<file path="src/rtl/wave_sweep_controller.sv">
// Steps wave_generator through a phase-increment sweep; optional SWEEP_STATUS_EN adds step_cnt_o.
// Strobes are one cycle each. Phase loads are spaced DWELL sample strobes + 2 cycles. Config writes are accepted only in IDLE.
module wave_sweep_controller #(
    parameter int DATA_W  = 8,
    parameter int DWELL_W = 8
) (
    input  logic              clk_i,
    input  logic              rst_i,
    input  logic              cfg_valid_i,
    output logic              cfg_ready_o,
    input  logic [2:0]        cfg_addr_i,
    input  logic [DATA_W-1:0] cfg_data_i,
    input  logic              start_i,
    input  logic              abort_i,
    input  logic              sample_strobe_i,
    output logic              enable_o,
    output logic [1:0]        waveform_o,
    output logic              set_amplitude_strobe_o,
    output logic              set_phase_strobe_o,
    output logic [DATA_W-1:0] data_o,
    output logic              busy_o,
    output logic              done_o
`ifdef SWEEP_STATUS_EN
    ,
    output logic [7:0]        step_cnt_o
`endif
);

    typedef enum logic [2:0] {
        S_IDLE,
        S_LOAD_AMP,
        S_LOAD_PHASE,
        S_DWELL,
        S_STEP,
        S_DONE
    } state_t;

    state_t              r_state;
    state_t              w_state_nxt;
    logic [DATA_W-1:0]   r_start;
    logic [DATA_W-1:0]   r_stop;
    logic [DATA_W-1:0]   r_step;
    logic [DWELL_W-1:0]  r_dwell;
    logic [DATA_W-1:0]   r_ampl;
    logic [3:0]          r_mode;
    logic [DATA_W-1:0]   r_cur;
    logic [DWELL_W-1:0]  r_cnt;
    logic [1:0]          r_waveform;
    logic [DATA_W:0]     w_sum;
    logic [DATA_W:0]     w_diff;
    logic [DATA_W:0]     w_nxt;
    logic                w_end;
    logic                w_go;

    // Extra top bit holds the carry (up) or borrow (down) that ends a sweep.
    assign w_sum  = {1'b0, r_cur} + {1'b0, r_step};
    assign w_diff = {1'b0, r_cur} - {1'b0, r_step};
    assign w_nxt  = r_mode[1] ? w_diff : w_sum;
    assign w_end  = w_nxt[DATA_W] ||
                    (r_mode[1] ? (w_nxt[DATA_W-1:0] < r_stop) : (w_nxt[DATA_W-1:0] > r_stop));
    assign w_go   = start_i && !abort_i && (r_step != '0);
    assign waveform_o = r_waveform;

    always_ff @(posedge clk_i or negedge rst_i) begin
        if (!rst_i) begin
            r_state <= S_IDLE;
        end else begin
            r_state <= w_state_nxt;
        end
    end

    always_comb begin
        w_state_nxt            = r_state;
        cfg_ready_o            = 1'b0;
        enable_o               = 1'b0;
        set_amplitude_strobe_o = 1'b0;
        set_phase_strobe_o     = 1'b0;
        data_o                 = '0;
        busy_o                 = 1'b1;
        done_o                 = 1'b0;
        case (r_state)
            S_IDLE: begin
                cfg_ready_o = 1'b1;
                busy_o      = 1'b0;
                if (w_go) w_state_nxt = S_LOAD_AMP;
            end
            S_LOAD_AMP: begin
                set_amplitude_strobe_o = 1'b1;
                data_o                 = r_ampl;
                w_state_nxt            = S_LOAD_PHASE;
            end
            S_LOAD_PHASE: begin
                set_phase_strobe_o = 1'b1;
                enable_o           = 1'b1;
                data_o             = r_cur;
                w_state_nxt        = S_DWELL;
            end
            S_DWELL: begin
                enable_o = 1'b1;
                if (sample_strobe_i && (r_cnt == DWELL_W'(1))) w_state_nxt = S_STEP;
            end
            S_STEP: begin
                enable_o    = 1'b1;
                w_state_nxt = (w_end && !r_mode[0]) ? S_DONE : S_LOAD_PHASE;
            end
            S_DONE: begin
                done_o      = 1'b1;
                w_state_nxt = S_IDLE;
            end
            default: w_state_nxt = S_IDLE;
        endcase
        if (abort_i) w_state_nxt = S_IDLE;
    end

    always_ff @(posedge clk_i or negedge rst_i) begin
        if (!rst_i) begin
            r_start    <= '0;
            r_stop     <= '1;
            r_step     <= DATA_W'(1);
            r_dwell    <= DWELL_W'(1);
            r_ampl     <= '1;
            r_mode     <= '0;
            r_cur      <= '0;
            r_cnt      <= '0;
            r_waveform <= '0;
        end else begin
            r_waveform <= r_mode[3:2];
            if (cfg_valid_i && (r_state == S_IDLE)) begin
                case (cfg_addr_i)
                    3'd0:    r_start <= cfg_data_i;
                    3'd1:    r_stop  <= cfg_data_i;
                    3'd2:    r_step  <= cfg_data_i;
                    3'd3:    r_dwell <= DWELL_W'(cfg_data_i);
                    3'd4:    r_ampl  <= cfg_data_i;
                    3'd5:    r_mode  <= cfg_data_i[3:0];
                    default: ;
                endcase
            end
            case (r_state)
                S_IDLE:       if (w_go) r_cur <= r_start;
                S_LOAD_PHASE: r_cnt <= (r_dwell == '0) ? DWELL_W'(1) : r_dwell;
                S_DWELL:      if (sample_strobe_i && (r_cnt != DWELL_W'(1))) r_cnt <= r_cnt - DWELL_W'(1);
                S_STEP:       r_cur <= w_end ? r_start : w_nxt[DATA_W-1:0];
                default:      ;
            endcase
        end
    end

`ifdef SWEEP_STATUS_EN
    logic [7:0] r_step_cnt;

    always_ff @(posedge clk_i or negedge rst_i) begin
        if (!rst_i) begin
            r_step_cnt <= '0;
        end else if ((r_state == S_IDLE) && w_go) begin
            r_step_cnt <= '0;
        end else if ((r_state == S_LOAD_PHASE) && (r_step_cnt != 8'hFF)) begin
            r_step_cnt <= r_step_cnt + 8'd1;
        end
    end

    assign step_cnt_o = r_step_cnt;
`endif

endmodule

</file>
<file path="config.mk">
export PLATFORM = asap7
export DESIGN_NAME = wave_sweep_controller
export DESIGN_NICKNAME = d
export VERILOG_FILES = /design/src/rtl/wave_sweep_controller.sv
export SDC_FILE = /design/constraint.sdc
export NUM_CORES = 1
export LEC_CHECK = 0
export BUFFER_PORTS_ARGS = -buffer_cell BUFx4_ASAP7_75t_R
export CAP_MARGIN = 20
export CORE_AREA = 1 1 11.3 11.5
export CORNER = TC
export CTS_BUF_LIST = BUFx8_ASAP7_75t_R
export DETAILED_ROUTE_END_ITERATION = 7
export DIE_AREA = 0 0 12.3 12.5
export PLACE_DENSITY = 0.83
export REMOVE_ABC_BUFFERS = 1
export SETUP_SLACK_MARGIN = 2.0
export SLEW_MARGIN = 10
export SYNTH_ARGS = -nofsm -noshare
export SYNTH_HDL_FRONTEND = slang
export SYNTH_SLANG_ARGS = --single-unit
</file>
<file path="constraint.sdc">
# times in ps, capacitances in fF
create_clock -name clk_i -period 745 [get_ports clk_i]
set_clock_uncertainty 10 [all_clocks]
set_input_delay 37.25 -clock clk_i [delete_from_list [all_inputs] [get_ports clk_i]]
set_output_delay 37.25 -clock clk_i [all_outputs]
set_load 1 [all_outputs]
</file>
After elaboration in Yosys (flattened, before gate mapping)
Index checks and enable logic that the tools add are counted.
{"block": "word_totals", "rom_bits": 0, "register_bits": 65, "ramBits": 0, "word_cells": 76, "mem_count": 0, "latchBits": 0, "in_bits": 17, "out_inout_bits": 16}
{"block": "op_classes", "bitwise": 0, "shift": 0, "n_lt_le_gt_ge": 2, "addsub": 3, "muxes": 20, "n_div": 0, "n_mul": 0, "eq_ne": 16, "reduce_logical": 25}
{"operator": "$pmux 8 s2", "n": 3}
{"operator": "$mux 8", "n": 4}
{"operator": "$reduce_and 2->1", "n": 9}
{"operator": "$pmux 3 s5", "n": 1}
{"operator": "$eq 3x2->1 const B", "n": 4}
{"operator": "$eq 3x3->1 const B", "n": 4}
{"operator": "$mux 3", "n": 4}
{"operator": "$add 8x8->9", "n": 1}
{"operator": "$mux 9", "n": 1}
{"operator": "$sub 8x8->9", "n": 1}
{"operator": "$eq 8x1->1 const B", "n": 1}
{"operator": "$gt 8x8->1", "n": 1}
{"operator": "$logic_not 8->1", "n": 1}
{"operator": "$lt 8x8->1", "n": 1}
{"operator": "$ne 8x1->1 const B", "n": 1}
{"operator": "$reduce_bool 8->1", "n": 1}
{"operator": "$sub 8x1->8 const B", "n": 1}
{"operator": "$mux 1", "n": 7}
{"operator": "$eq 3x1->1 const B", "n": 2}
{"operator": "$logic_and 1x1->1", "n": 6}
{"operator": "$logic_not 3->1", "n": 2}
{"operator": "$ne 3x3->1 const B", "n": 2}
{"operator": "$ne 2x2->1 const B", "n": 2}
{"operator": "$reduce_bool 2->1", "n": 2}
{"operator": "3 further kinds", "n": 4}

Depth between registers and ports, before layout
Gate-level depths: netlist of the first run.
{"block": "logic_depth", "ltp_word": 9, "depth_mapped": 20}

Worst setup path before layout of the first run
No wires, ideal clock.
{"block": "synth_path", "path_type": "reg-to-reg", "startpoint": "register r_mode[1]", "endpoint": "register r_cur[4]", "slack_ps": 33.1, "n_path_buf": 2, "required_time_ps": 706.4, "arrival_ps": 673.3, "path_stages_with_launch": 20, "path_cell_list": "DFFASRHQNx1 BUFx2 NAND2x1 XNOR2x2 FAx1 INVx1 FAx1 INVx1 OR3x1 AO33x2 AO221x1 OA211x2 XOR2x2 XNOR2x2 OR4x1 AND3x1 OR4x1 BUFx6f AND3x1 AOI221x1"}
{"block": "synth_via", "elab_chain_len": 6, "elab_cells_between_ends": 7, "cone_classes": "order compare (2); mux (4); reduce/logical (1)"}
{"item": "start, declared", "line": "45", "source": "logic [3:0] r_mode;"}
{"item": "start signal, assigned", "line": "135", "source": "3'd5: r_mode <= cfg_data_i[3:0];"}
{"item": "$mux 9", "line": "58", "source": "assign w_nxt = r_mode[1] ? w_diff : w_sum;"}
{"item": "$gt 8x8->1 or $lt 8x8->1 (tied branches)", "line": "60", "source": "(r_mode[1] ? (w_nxt[DATA_W-1:0] < r_stop) : (w_nxt[DATA_W-1:0] > r_stop));"}
{"item": "$mux 1", "line": "60"}
{"item": "$logic_or 1x1->1", "line": "59", "source": "assign w_end = w_nxt[DATA_W] ||"}
{"item": "$mux 8 (*)", "line": "143", "source": "S_STEP: r_cur <= w_end ? r_start : w_nxt[DATA_W-1:0];"}
{"item": "$pmux 8 s2 (*)", "line": "139", "source": "case (r_state)"}
{"item": "end signal, assigned", "line": "140", "source": "S_IDLE: if (w_go) r_cur <= r_start;"}
{"item": "end signal, assigned", "line": "143"}
{"item": "end, declared", "line": "46", "source": "logic [DATA_W-1:0] r_cur;"}
Every way passes the cells marked *; elsewhere a longest branch is shown, timed or not.
A chain may end at the register's enable or synchronous reset.

Worst setup path after layout of the first run
{"block": "layout_path", "startpoint": "register r_step[0]", "endpoint": "register r_cur[2]"}
{"block": "layout_via", "elab_chain_len": 7, "elab_cells_between_ends": 13, "cone_classes": "add/sub (2); order compare (2); eq/ne (1); mux (4); reduce/logical (4)"}
{"item": "start, declared", "line": "42", "source": "logic [DATA_W-1:0] r_step;"}
{"item": "start signal, assigned", "line": "132", "source": "3'd2: r_step <= cfg_data_i;"}
{"item": "$add 8x8->9 or $sub 8x8->9 (tied branches)", "line": "56, 57"}
{"item": "$mux 9", "line": "58"}
{"item": "$gt 8x8->1 or $lt 8x8->1 (tied branches)", "line": "60"}
{"item": "$mux 1", "line": "60"}
{"item": "$logic_or 1x1->1", "line": "59"}
{"item": "$mux 8", "line": "143"}
{"item": "$pmux 8 s2", "line": "139"}
Several ways; a longest one is shown, not always the timed one.

==> impl_results.md, run 1 <==
* Run status: finished, violations left
* Failing checks: hold timing
* Commonest cells after routing, fill and taps aside: DFFASRHQNx1_ASAP7_75t_R (65), TIEHIx1_ASAP7_75t_R (65), AO21x1_ASAP7_75t_R (46)
* Count of different cell masters after synthesis at 48
* DR vias/cell at approximately 7.3
* Maximum vdd ir drop at 5060 uV
* Proportion of synthesized chip area in sequential cells at between 30% and 40%
* RSZ-0062 raised after global routing: no
* Flip-flop cell with the highest count after synthesis: DFFASRHQNx1_ASAP7_75t_R
* Filler Cells Inserted at 551
* Latest clock arrival within the worst-skew pair at 53 ps
* Routed wirelength normalized by instance count at 2.04 um
* Weighted congestion reported at the end of routability-driven placement at approximately 0.58
* Iteration-0 DRC Markers at 89
* Total of flip-flops plus latches after synthesis at 65
* Aggregate global-route resource usage at 10.4%
* Hold violation count in the final report at 3
* Total number of vias at 4554
* Placed cell count at 604
* Cell area after technology mapping at 64.7 sq um
* Power density relative to cell area at 12400 nW/um^2
* Worst-case setup margin in the final layout at 51.2 ps
* Max incr delay on CP at 71 ps
* Post-layout minimum cycle time at 694 ps
* Sum of negative setup slack at 0 ps
* Yosys top cell by area: DFFASRHQNx1_ASAP7_75t_R
* Clock sink count at 65
* Setup crit end kind: flop
* Worst-margin pin slew at 180 ps
* Master of the slowest instance on the critical path: OR4x1_ASAP7_75t_R
* Leakage power total at 47.2 nW
* Final Routed Wirelength at 1270 um
* Number of search-and-repair iterations in the first detailed-routing pass at 4
* Worst endpoint required time at 777 ps
* Area of the core at 105 sq um
* Initial core utilization at 61.5%
* Clock buffers created by TritonCTS at 9
* Die Outline Area at 154 sq um
* Launching element type of the critical path: flop
* Number of pins exceeding their max-slew limit in the final report at 0
* Number of buffers on the longest clock path at 2
* Max Clk Rate at 1.44 GHz
* Height of the chip at 12.5 um
* Worst hold-check slack at -2.39 ps
* Type of the setup path with the least slack: reg -> reg
* Die span in x at roughly 12 um
* Syn Area/Cell at 0.142 sq um
* Yosys warns at 1
* Post-route fraction of the period consumed by the critical path at 93.1%
* Gate Count Post-Synth at 457
* Placement Setup Slack at 56.7 ps
* Post-detailed-placement half-perimeter wirelength at 933 um
* Total of cells resized after clock tree synthesis at 0
* Share of the synthesized area in the top cell type at 38.1%
* Arrival time at the worst endpoint at 726 ps
* Detailed-route DRC error count at 0
* Share of layout cells above drive strength 1 at roughly a quarter
* Top area cells in the synthesized netlist: DFFASRHQNx1_ASAP7_75t_R (38%), AO21x1_ASAP7_75t_R (6.2%), NOR2x1_ASAP7_75t_R (5.7%)
* Post-synth ARST share at 100%
* Net count of the finished layout at 559
* Antenna Nets Post-Route at 0
* Worst slew margin relative to its limit at 43.8%
* Root buffer cell: BUFx8_ASAP7_75t_R
* Number of global-route vias before repair at between 4000 and 5000
* Port Buffer Count at 32
* Congestion Overflow GR at 0
* Row cnt at 38
* Boundary pin count at 33
* Area delta synth->final at 13.0%
* Most frequent cell on the critical path: INVx1_ASAP7_75t_R
* Level count of the clock H-tree at 3
* Cells traversed along the worst timing path: INVx1 > NAND2x1 > XNOR2x2 > FAx1 > INVx1 > FAx1 > INVx1 > OR3x1 > AO33x2 > AO221x1 > OA211x2 > XOR2x2 > XNOR2x2 > OR4x1 > AND3x1 > OR4x1 > INVx2 > AOI221x1
* Clock tree from TritonCTS: built
* Final count of negative-setup-slack endpoints at 0
* Highest fanout seen on the critical path at 11
* Final cell count without fillers at between 600 and 700
* Pin count of the biggest net entering global routing at between 60 and 70
* HP Class: in -> async
* MaxCap Viol Count at 0
* Antenna fix cells at 0
* First-pass GRT wire length at 2050 um
* Clock-pin slew on the worst setup and hold paths at between 15 and 20 ps
[per-stage QoR]
| step | util, % | area [sq um] | total power [mW] |
|---|---|---|---|
| 2_1_floorplan | - | 65.0 | 0.723 |
| 3_3_place_gp | 67.4 | 70.9 | 0.802 |
| 3_5_place_dp | 67.4 | 70.9 | 0.812 |
| 4_1_cts | 69.5 | 73.1 | 0.901 |
| 5_1_grt | 69.5 | 73.1 | 0.934 |
| 6_report | 69.5 | 73.1 | 0.905 |
[synth_stat cells (7+ instances only)]
cell type / instances
AOI21x1_ASAP7_75t_R: 9
AND3x1_ASAP7_75t_R: 26
OA211x2_ASAP7_75t_R: 8
AO21x1_ASAP7_75t_R: 46
AOI221x1_ASAP7_75t_R: 8
NAND2x1_ASAP7_75t_R: 30
OA21x2_ASAP7_75t_R: 24
XNOR2x2_ASAP7_75t_R: 15
INVx1_ASAP7_75t_R: 38
AND4x1_ASAP7_75t_R: 8
BUFx2_ASAP7_75t_R: 22
OAI22x1_ASAP7_75t_R: 10
AND2x2_ASAP7_75t_R: 11
NOR2x1_ASAP7_75t_R: 42
OR3x1_ASAP7_75t_R: 16
DFFASRHQNx1_ASAP7_75t_R: 65
MAJx2_ASAP7_75t_R: 7
[layer usage]
layer / up-vias / wire length (um) / global-route usage (%)
M1: 1695 / - / -
M2: 2532 / 452 / 24.6
M3: 300 / 656 / 21.9
M4: 27 / 137 / 1.99
M5: 0 / 21 / 2.23
M6: 0 / 0 / 0
M7: - / 0 / 0
[cell type report]
cell class	instances	area (sq um)	share of cell area (%)
clock buffers	9	1.57	2.15
clock inverters	7	0.569	0.778
inverters	40	1.78	2.43
multi-input cells	321	35.7	48.9
flip-flops and latches	65	24.6	33.7
well taps	76	2.22	3.03
tie cells	65	2.84	3.89
repair buffers	38	3.78	5.16
[cells by family after synthesis]
family                   count (synthesis)  synth area share, %
AO/OA/AOI/OAI                          134                 24.9
adder cells (fa/ha/maj)                  9                 2.05
buffers and inverters                   70                 6.63
flip-flops                              65                 38.1
AND/OR/NAND/NOR                        156                 22.8
other                                    1               0.0676
XOR/XNOR                                22                 5.48
[power by group]
part	leakage [nW]	switching, mW	internal [mW]
clock network	2.79	0.0431	0.0453
registers	11.8	0.0712	0.180
logic	32.7	0.263	0.301
total	47.2	0.378	0.527
[worst paths after layout]
path | cells past startpoint | to | from | slack [ps]
max | 18 | r_cur[2]$_DFFE_PN0P_ | r_step[0]$_DFFE_PN1P_ | 51
min | 1 | r_step[7]$_DFFE_PN0P_ | rst_i | -2
max reg2reg | 18 | r_cur[2]$_DFFE_PN0P_ | r_step[0]$_DFFE_PN1P_ | 51
min reg2reg | 1 | waveform_o[1]$_DFF_PN0_ | r_mode[3]$_DFFE_PN0P_ | 45
max in group asynchronous | 1 | r_step[0]$_DFFE_PN1P_ | rst_i | 633
min in group clk_i | 3 | r_state[1]$_DFFE_PN0P_ | abort_i | 6
[critical path, delay by kind of cell, from the launching register on]
family | cells | cell delay (ps)
AND/OR/NAND/NOR | 5 | 183
adder cells (fa/ha/maj) | 2 | 77
buffers and inverters | 4 | 101
flip-flops | 1 | 60
AO/OA/AOI/OAI | 4 | 133
XOR/XNOR | 3 | 116
[flip-flops by register name, summed over array words and instances, names as in the netlist]
signal      cells
r_ampl          8
r_cnt           8
r_cur           8
r_dwell         8
r_mode          4
r_start         8
r_state         3
r_step          8
r_stop          8
waveform_o      2
[what timing repair did]
| item | CTS | global route |
|---|---|---|
| setup buffers | 0 | 0 |
| hold buffers | 1 | 0 |
| hold endpoints to repair | 1 | 0 |
Note: power is estimated with default switching activity, not from simulation.
==> inputs of run 2 (changes only) <==
Settings changed: HOLD_SLACK_MARGIN set to 5.0.
==> run 2 against run 1 <==
Net effect: the flow now finishes without violations; sequential share of layout area hardly changed; critical endpoint unchanged; critical path type unchanged; global-route usage stayed put; power hardly changed; highest routed layer unchanged; via count is 0.61% higher; final area hardly changed; sequential power hardly changed; worst setup slack worse by 0.13 ps; combinational power hardly changed; critical path depth stayed put.
==> impl_results.md, run 2 (synthesis results as in run 1) <==
* Worst hold-check slack at ~6.2 ps
* Number of global-route vias before repair at 4204
* Area of the core at roughly 110 sq um
* Startpoint of the tightest hold check path: abort_i
* Commonest cells after routing, fill and taps aside: DFFASRHQNx1_ASAP7_75t_R (65), TIEHIx1_ASAP7_75t_R (65), AO21x1_ASAP7_75t_R (46)
* Number of pins exceeding their max-slew limit in the final report at 0
* Final Routed Wirelength at about 1300 um
* Detailed-route DRC error count at 0
* Clock sink count at 65
* Worst-margin pin slew at 188 ps
* Sum of negative setup slack at 0 ps
* Net switching fraction of the power at around two fifths
* Pin count of the biggest net entering global routing at 66
* MaxCap Viol Count at 0
* Clock tree from TritonCTS: built
* Post-layout minimum cycle time at 694 ps
* DR vias/cell at 7.37
* Max Clk Rate at 1.44 GHz
* Number of buffers on the longest clock path at 2
* Die span in x at 12.3 um
* Net switching component of the power at 378 uW
* Clock-pin slew on the worst setup and hold paths at 17 ps
* Total number of vias at 4582
* Row cnt at 38
* Initial core utilization at 61.5%
* Boundary pin count at 33
* Sequential cell fraction of total power at 27.8%
* Net count of the finished layout at 560
* Worst slew margin relative to its limit at 41.2%
* Beginning of the worst register-to-register path: r_step[0]$_DFFE_PN1P_
* Run status: completed
* Final core utilization at 69.5%
* Final count of negative-setup-slack endpoints at 0
* Register-to-register setup slack at 51 ps
* Leakage power total at 47.3 nW
* Internal power consumption at 527 uW
* RSZ-0062 raised after global routing: no
* Post-route fraction of the period consumed by the critical path at 93.1%
* Height of the chip at 12.5 um
* Root buffer cell: BUFx8_ASAP7_75t_R
* Congestion Overflow GR at 0
* Filler Cells Inserted at 550
* Latest clock arrival within the worst-skew pair at 53 ps
* First-pass GRT wire length at 2050 um
* Hold violation count in the final report at 0
* Share of power burned in combinational logic at between 60 and 70%
* Post-detailed-placement half-perimeter wirelength at 933 um
* Routed wirelength normalized by instance count at 2.03 um
* Area delta synth->final at 13.1%
* Number of search-and-repair iterations in the first detailed-routing pass at 3
* HP Class: in -> reg
* Critical path startpoint: r_step[0]$_DFFE_PN1P_
* Type of the setup path with the least slack: reg -> reg
* Maximum vdd ir drop at around 5100 uV
* Antenna fix cells at 0
* Highest fanout seen on the critical path at 11
* Part of the total power dissipated in the clock network at approximately a tenth
* Total of cells resized after clock tree synthesis at 0
* Iteration-0 DRC Markers at 87
* Die Outline Area at 154 sq um
* Power density relative to cell area at 12400 nW/um^2
* Port Buffer Count at 32
* Clock buffers created by TritonCTS at 9
* Arrival time at the worst endpoint at 726 ps
* Worst endpoint required time at 777 ps
* Antenna Nets Post-Route at 0
* Aggregate global-route resource usage at 10.4%
* Launching element type of the critical path: flop
* Share of layout cells above drive strength 1 at between 20% and 30%
* Weighted congestion reported at the end of routability-driven placement at 0.575
* Setup crit end kind: flop
* Level count of the clock H-tree at 3
==> run 2: cell count changes in the layout (fill, tap and decap cells not counted) <==
cell and delta:
BUFx2_ASAP7_75t_R +1
==> run 2: critical path, stage by stage, from the launching register on <==
cell	delay, ps
DFFASRHQNx1_ASAP7_75t_R	60
INVx1_ASAP7_75t_R	17
NAND2x1_ASAP7_75t_R	15
XNOR2x2_ASAP7_75t_R	40
FAx1_ASAP7_75t_R	28
INVx1_ASAP7_75t_R	25
FAx1_ASAP7_75t_R	49
INVx1_ASAP7_75t_R	21
OR3x1_ASAP7_75t_R	31
AO33x2_ASAP7_75t_R	46
AO221x1_ASAP7_75t_R	30
OA211x2_ASAP7_75t_R	32
XOR2x2_ASAP7_75t_R	37
XNOR2x2_ASAP7_75t_R	39
OR4x1_ASAP7_75t_R	42
AND3x1_ASAP7_75t_R	23
OR4x1_ASAP7_75t_R	71
INVx2_ASAP7_75t_R	38
AOI221x1_ASAP7_75t_R	24
==> run 2: timing repair <==
action	in CTS	in global routing
hold buffers	2	0
setup buffers	0	0
hold endpoints to repair	4	0
==> run 2: worst paths after layout <==
kind,end,depth (start not counted)
setup / recovery,r_cur[2]$_DFFE_PN0P_,18
min in group asynchronous,r_step[7]$_DFFE_PN0P_,2
hold reg to reg,waveform_o[1]$_DFF_PN0_,1
max in group asynchronous,r_step[0]$_DFFE_PN1P_,2
hold / removal,r_state[1]$_DFFE_PN0P_,3
setup reg to reg,r_cur[2]$_DFFE_PN0P_,18
==> run 2: cell type report <==
class	count	area (sq um)	area share, %
Sequential cell	65	24.6	33.7
Tie cell	65	2.84	3.88
Clock buffer	9	1.57	2.15
Tap cell	76	2.22	3.03
Inverter	40	1.78	2.43
Clock inverter	7	0.569	0.777
Timing Repair Buffer	39	3.85	5.26
Multi-Input combinational cell	321	35.7	48.8
==> run 2: metal layers <==
metal  global-route usage, %  wire length [um]  share of wire [%]  up-vias
M5                      2.23                21                1.7        0
M6                         0                 0                  0        0
M1                         -                 -                  -     1697
M2                      24.6               449                 35     2566
M4                      2.02               134                 11       27
M7                         0                 0                  0        -
M3                      21.9               659                 52      292
==> run 2: power groups by stage <==
stage	registers (mW)	clock network, mW	logic (mW)
floorplan	0.248	0	0.475
global placement	0.252	0	0.551
detailed placement	0.253	0	0.559
CTS	0.251	0.0884	0.562
global route	0.256	0.0919	0.586
finish	0.252	0.0882	0.565
==> run 2: per-stage QoR <==
step | instances | power [mW] | setup WS, ps | area, sq um
2_1_floorplan | 491 | 0.723 | 4.82 | 65.0
3_3_place_gp | 604 | 0.802 | 72.7 | 70.9
3_5_place_dp | 604 | 0.812 | 56.7 | 70.9
4_1_cts | 622 | 0.901 | 53.8 | 73.2
5_1_grt | 622 | 0.934 | 35.5 | 73.2
6_report | 622 | 0.905 | 51.1 | 73.2
==> inputs of run 3 (changes only) <==
Settings changed: PLACE_DENSITY 0.83 to 0.79.
==> run 3 against run 2 <==
Net effect: hold slack improved by 0.25 ps; critical path type unchanged; critical path depth stayed put; power is 0.11% higher; via count increased by 0.52%; critical endpoint is now r_cur[1]$_DFFE_PN0P_.
==> impl_results.md, run 3 (synthesis results as in run 1) <==
* Run status: completed
* Leakage power total at around 47 nW
* Area delta synth->final at 13.2%
* Worst Hold End: r_state[1]$_DFFE_PN0P_
* Antenna fix cells at 0
* Number of global-route vias before repair at 4107
* Final Routed Wirelength at between 1000 and 1500 um
* Highest fanout seen on the critical path at 11
* Congestion Overflow GR at 0
* Boundary pin count at 33
* First-pass GRT wire length at 2030 um
* Max incr delay on CP at 70 ps
* Net count of the finished layout at 559
* Post-layout minimum cycle time at 722 ps
* Iteration-0 DRC Markers at 71
* Total of cells resized after clock tree synthesis at 0
* Share of layout cells above drive strength 1 at roughly a quarter
* Detailed-route DRC error count at 0
* Worst-margin pin slew at 209 ps
* M3 WL at between 600 and 700 um
* Latest clock arrival within the worst-skew pair at 54 ps
* Top cell family by delay on the critical path: simple AND/OR/NAND/NOR gates
* Worst reg2reg path endpoint: r_cur[1]$_DFFE_PN0P_
* Filler Cells Inserted at 549
* Root buffer cell: BUFx8_ASAP7_75t_R
* Buffer count from post-CTS setup fixing at 0
* Cell area after layout at 73.2 sq um
* Startpoint of the tightest hold check path: abort_i
* Post-detailed-placement half-perimeter wirelength at 940 um
* Beginning of the worst register-to-register path: r_step[0]$_DFFE_PN1P_
* Antenna Nets Post-Route at 0
* Maximum vdd ir drop at 5740 uV
* Register-to-register setup slack at roughly 23 ps
* Routed wirelength normalized by instance count at 2.00 um
* WL M2 at 459 um
* Aggregate global-route resource usage at roughly a tenth
* Total placed instance area at 70.8 sq um
* Initial core utilization at 61.5%
* Sum of negative setup slack at 0 ps
* Launching element type of the critical path: flop
* Master of the slowest instance on the critical path: OR4x1_ASAP7_75t_R
* Max Clk Rate at 1.39 GHz
* Hold violation count in the final report at 0
* Most frequent cell on the critical path: INVx1_ASAP7_75t_R
* Number of buffers and inverters on the critical path at 4
* Worst-case reg-to-reg path depth at 18
* Sequential cell area at approximately 25 sq um
* Max Used Layer: M5
* Worst hold-check slack at approximately 6.4 ps
* Arrival time at the worst endpoint at 754 ps
* Power density relative to cell area at 12400 nW/um^2
* Clock sink count at 65
* Pin count of the biggest net entering global routing at 66
* Type of the setup path with the least slack: reg -> reg
* Worst endpoint required time at 778 ps
* Worst slew margin relative to its limit at a little over a third
* Number of search-and-repair iterations in the first detailed-routing pass at 4
* Clock buffers created by TritonCTS at 9
* Clock tree from TritonCTS: built
* MaxCap Viol Count at 0
* Clock-pin slew on the worst setup and hold paths at 16 ps
* Height of the chip at 12.5 um
* Critical path startpoint: r_step[0]$_DFFE_PN1P_
* Setup crit end kind: flop
* Number of pins exceeding their max-slew limit in the final report at 0
* Number of cells traversed by the worst hold path at 3
* Cells traversed along the worst timing path: INVx1 > NAND2x1 > XNOR2x2 > FAx1 > INVx1 > FAx1 > INVx1 > OR3x1 > AO33x2 > AO221x1 > OA211x2 > XOR2x2 > XNOR2x2 > OR4x1 > AND3x1 > OR4x1 > INVx2 > AOI221x1
* Quantity of hold-fixing buffers added after cts at 2
* Port Buffer Count at 32
* Row cnt at 38
* Multi-input combinational cell area at 35.7 sq um
* HP Class: in -> reg
* Total number of vias at 4606
* Total power of the final layout at around 910 uW
* Final core utilization at 69.6%
* Post-route fraction of the period consumed by the critical path at 96.9%
* Area of the core at around 110 sq um
* Total length of routed M4 wires at about 130 um
* DR vias/cell at between 7 and 8
* Final count of negative-setup-slack endpoints at 0
* Number of buffers on the longest clock path at 2
* Die Outline Area at around 150 sq um
* Commonest cells after routing, fill and taps aside: DFFASRHQNx1_ASAP7_75t_R (65), TIEHIx1_ASAP7_75t_R (65), AO21x1_ASAP7_75t_R (46)
* Die span in x at 12.3 um
* Level count of the clock H-tree at 3
* RSZ-0062 raised after global routing: no
* Weighted congestion reported at the end of routability-driven placement at between 0.5 and 0.6
==> run 3: worst max-delay path by stage <==
stage / slack [ps] / depth (start not counted) / endpoint
final: 23 / 18 / r_cur[1]$_DFFE_PN0P_
after global routing: 2 / 18 / r_cur[2]$_DFFE_PN0P_
after CTS: 26 / 18 / r_cur[2]$_DFFE_PN0P_
after detailed placement: 27 / 18 / r_cur[1]$_DFFE_PN0P_
after global placement: 43 / 18 / r_cur[2]$_DFFE_PN0P_
after floorplan: 5 / 18 / r_cur[0]$_DFFE_PN0P_
==> run 3: final cells by class <==
cell class | instances | share of cell area (%)
Multi-Input combinational cell | 321 | 48.8
Timing Repair Buffer | 38 | 5.14
Tie cell | 65 | 3.88
Clock buffer | 11 | 2.63
Clock inverter | 5 | 0.498
Inverter | 40 | 2.43
Sequential cell | 65 | 33.6
Tap cell | 76 | 3.03
==> run 3: per-layer routing <==
metal	GRT usage [%]	vias to the layer above
M1	-	1693
M2	24.4	2600
M3	21.2	286
M4	3.12	27
M5	2.31	0
M6	0	0
M7	0	-
==> run 3: power by group <==
part	switching, mW	internal (mW)
registers	0.0707	0.180
logic	0.262	0.300
clock network	0.0408	0.0524
==> run 3: worst register-to-register path, stage by stage, from the launching register on <==
cell                     delay [ps]
DFFASRHQNx1_ASAP7_75t_R          59
INVx1_ASAP7_75t_R                17
NAND2x1_ASAP7_75t_R              15
XNOR2x2_ASAP7_75t_R              40
FAx1_ASAP7_75t_R                 48
INVx1_ASAP7_75t_R                33
FAx1_ASAP7_75t_R                 52
INVx1_ASAP7_75t_R                22
OR3x1_ASAP7_75t_R                31
AO33x2_ASAP7_75t_R               45
AO221x1_ASAP7_75t_R              31
OA211x2_ASAP7_75t_R              32
XOR2x2_ASAP7_75t_R               38
XNOR2x2_ASAP7_75t_R              39
OR4x1_ASAP7_75t_R                42
AND3x1_ASAP7_75t_R               23
OR4x1_ASAP7_75t_R                71
INVx2_ASAP7_75t_R                38
AOI221x1_ASAP7_75t_R             25
==> run 3: through the flow <==
step,cells,worst slack [ps]
3_3_place_gp,603,43.2
4_1_cts,621,25.6
2_1_floorplan,491,4.82
3_5_place_dp,603,27.2
5_1_grt,621,2.07
6_report,621,23.2
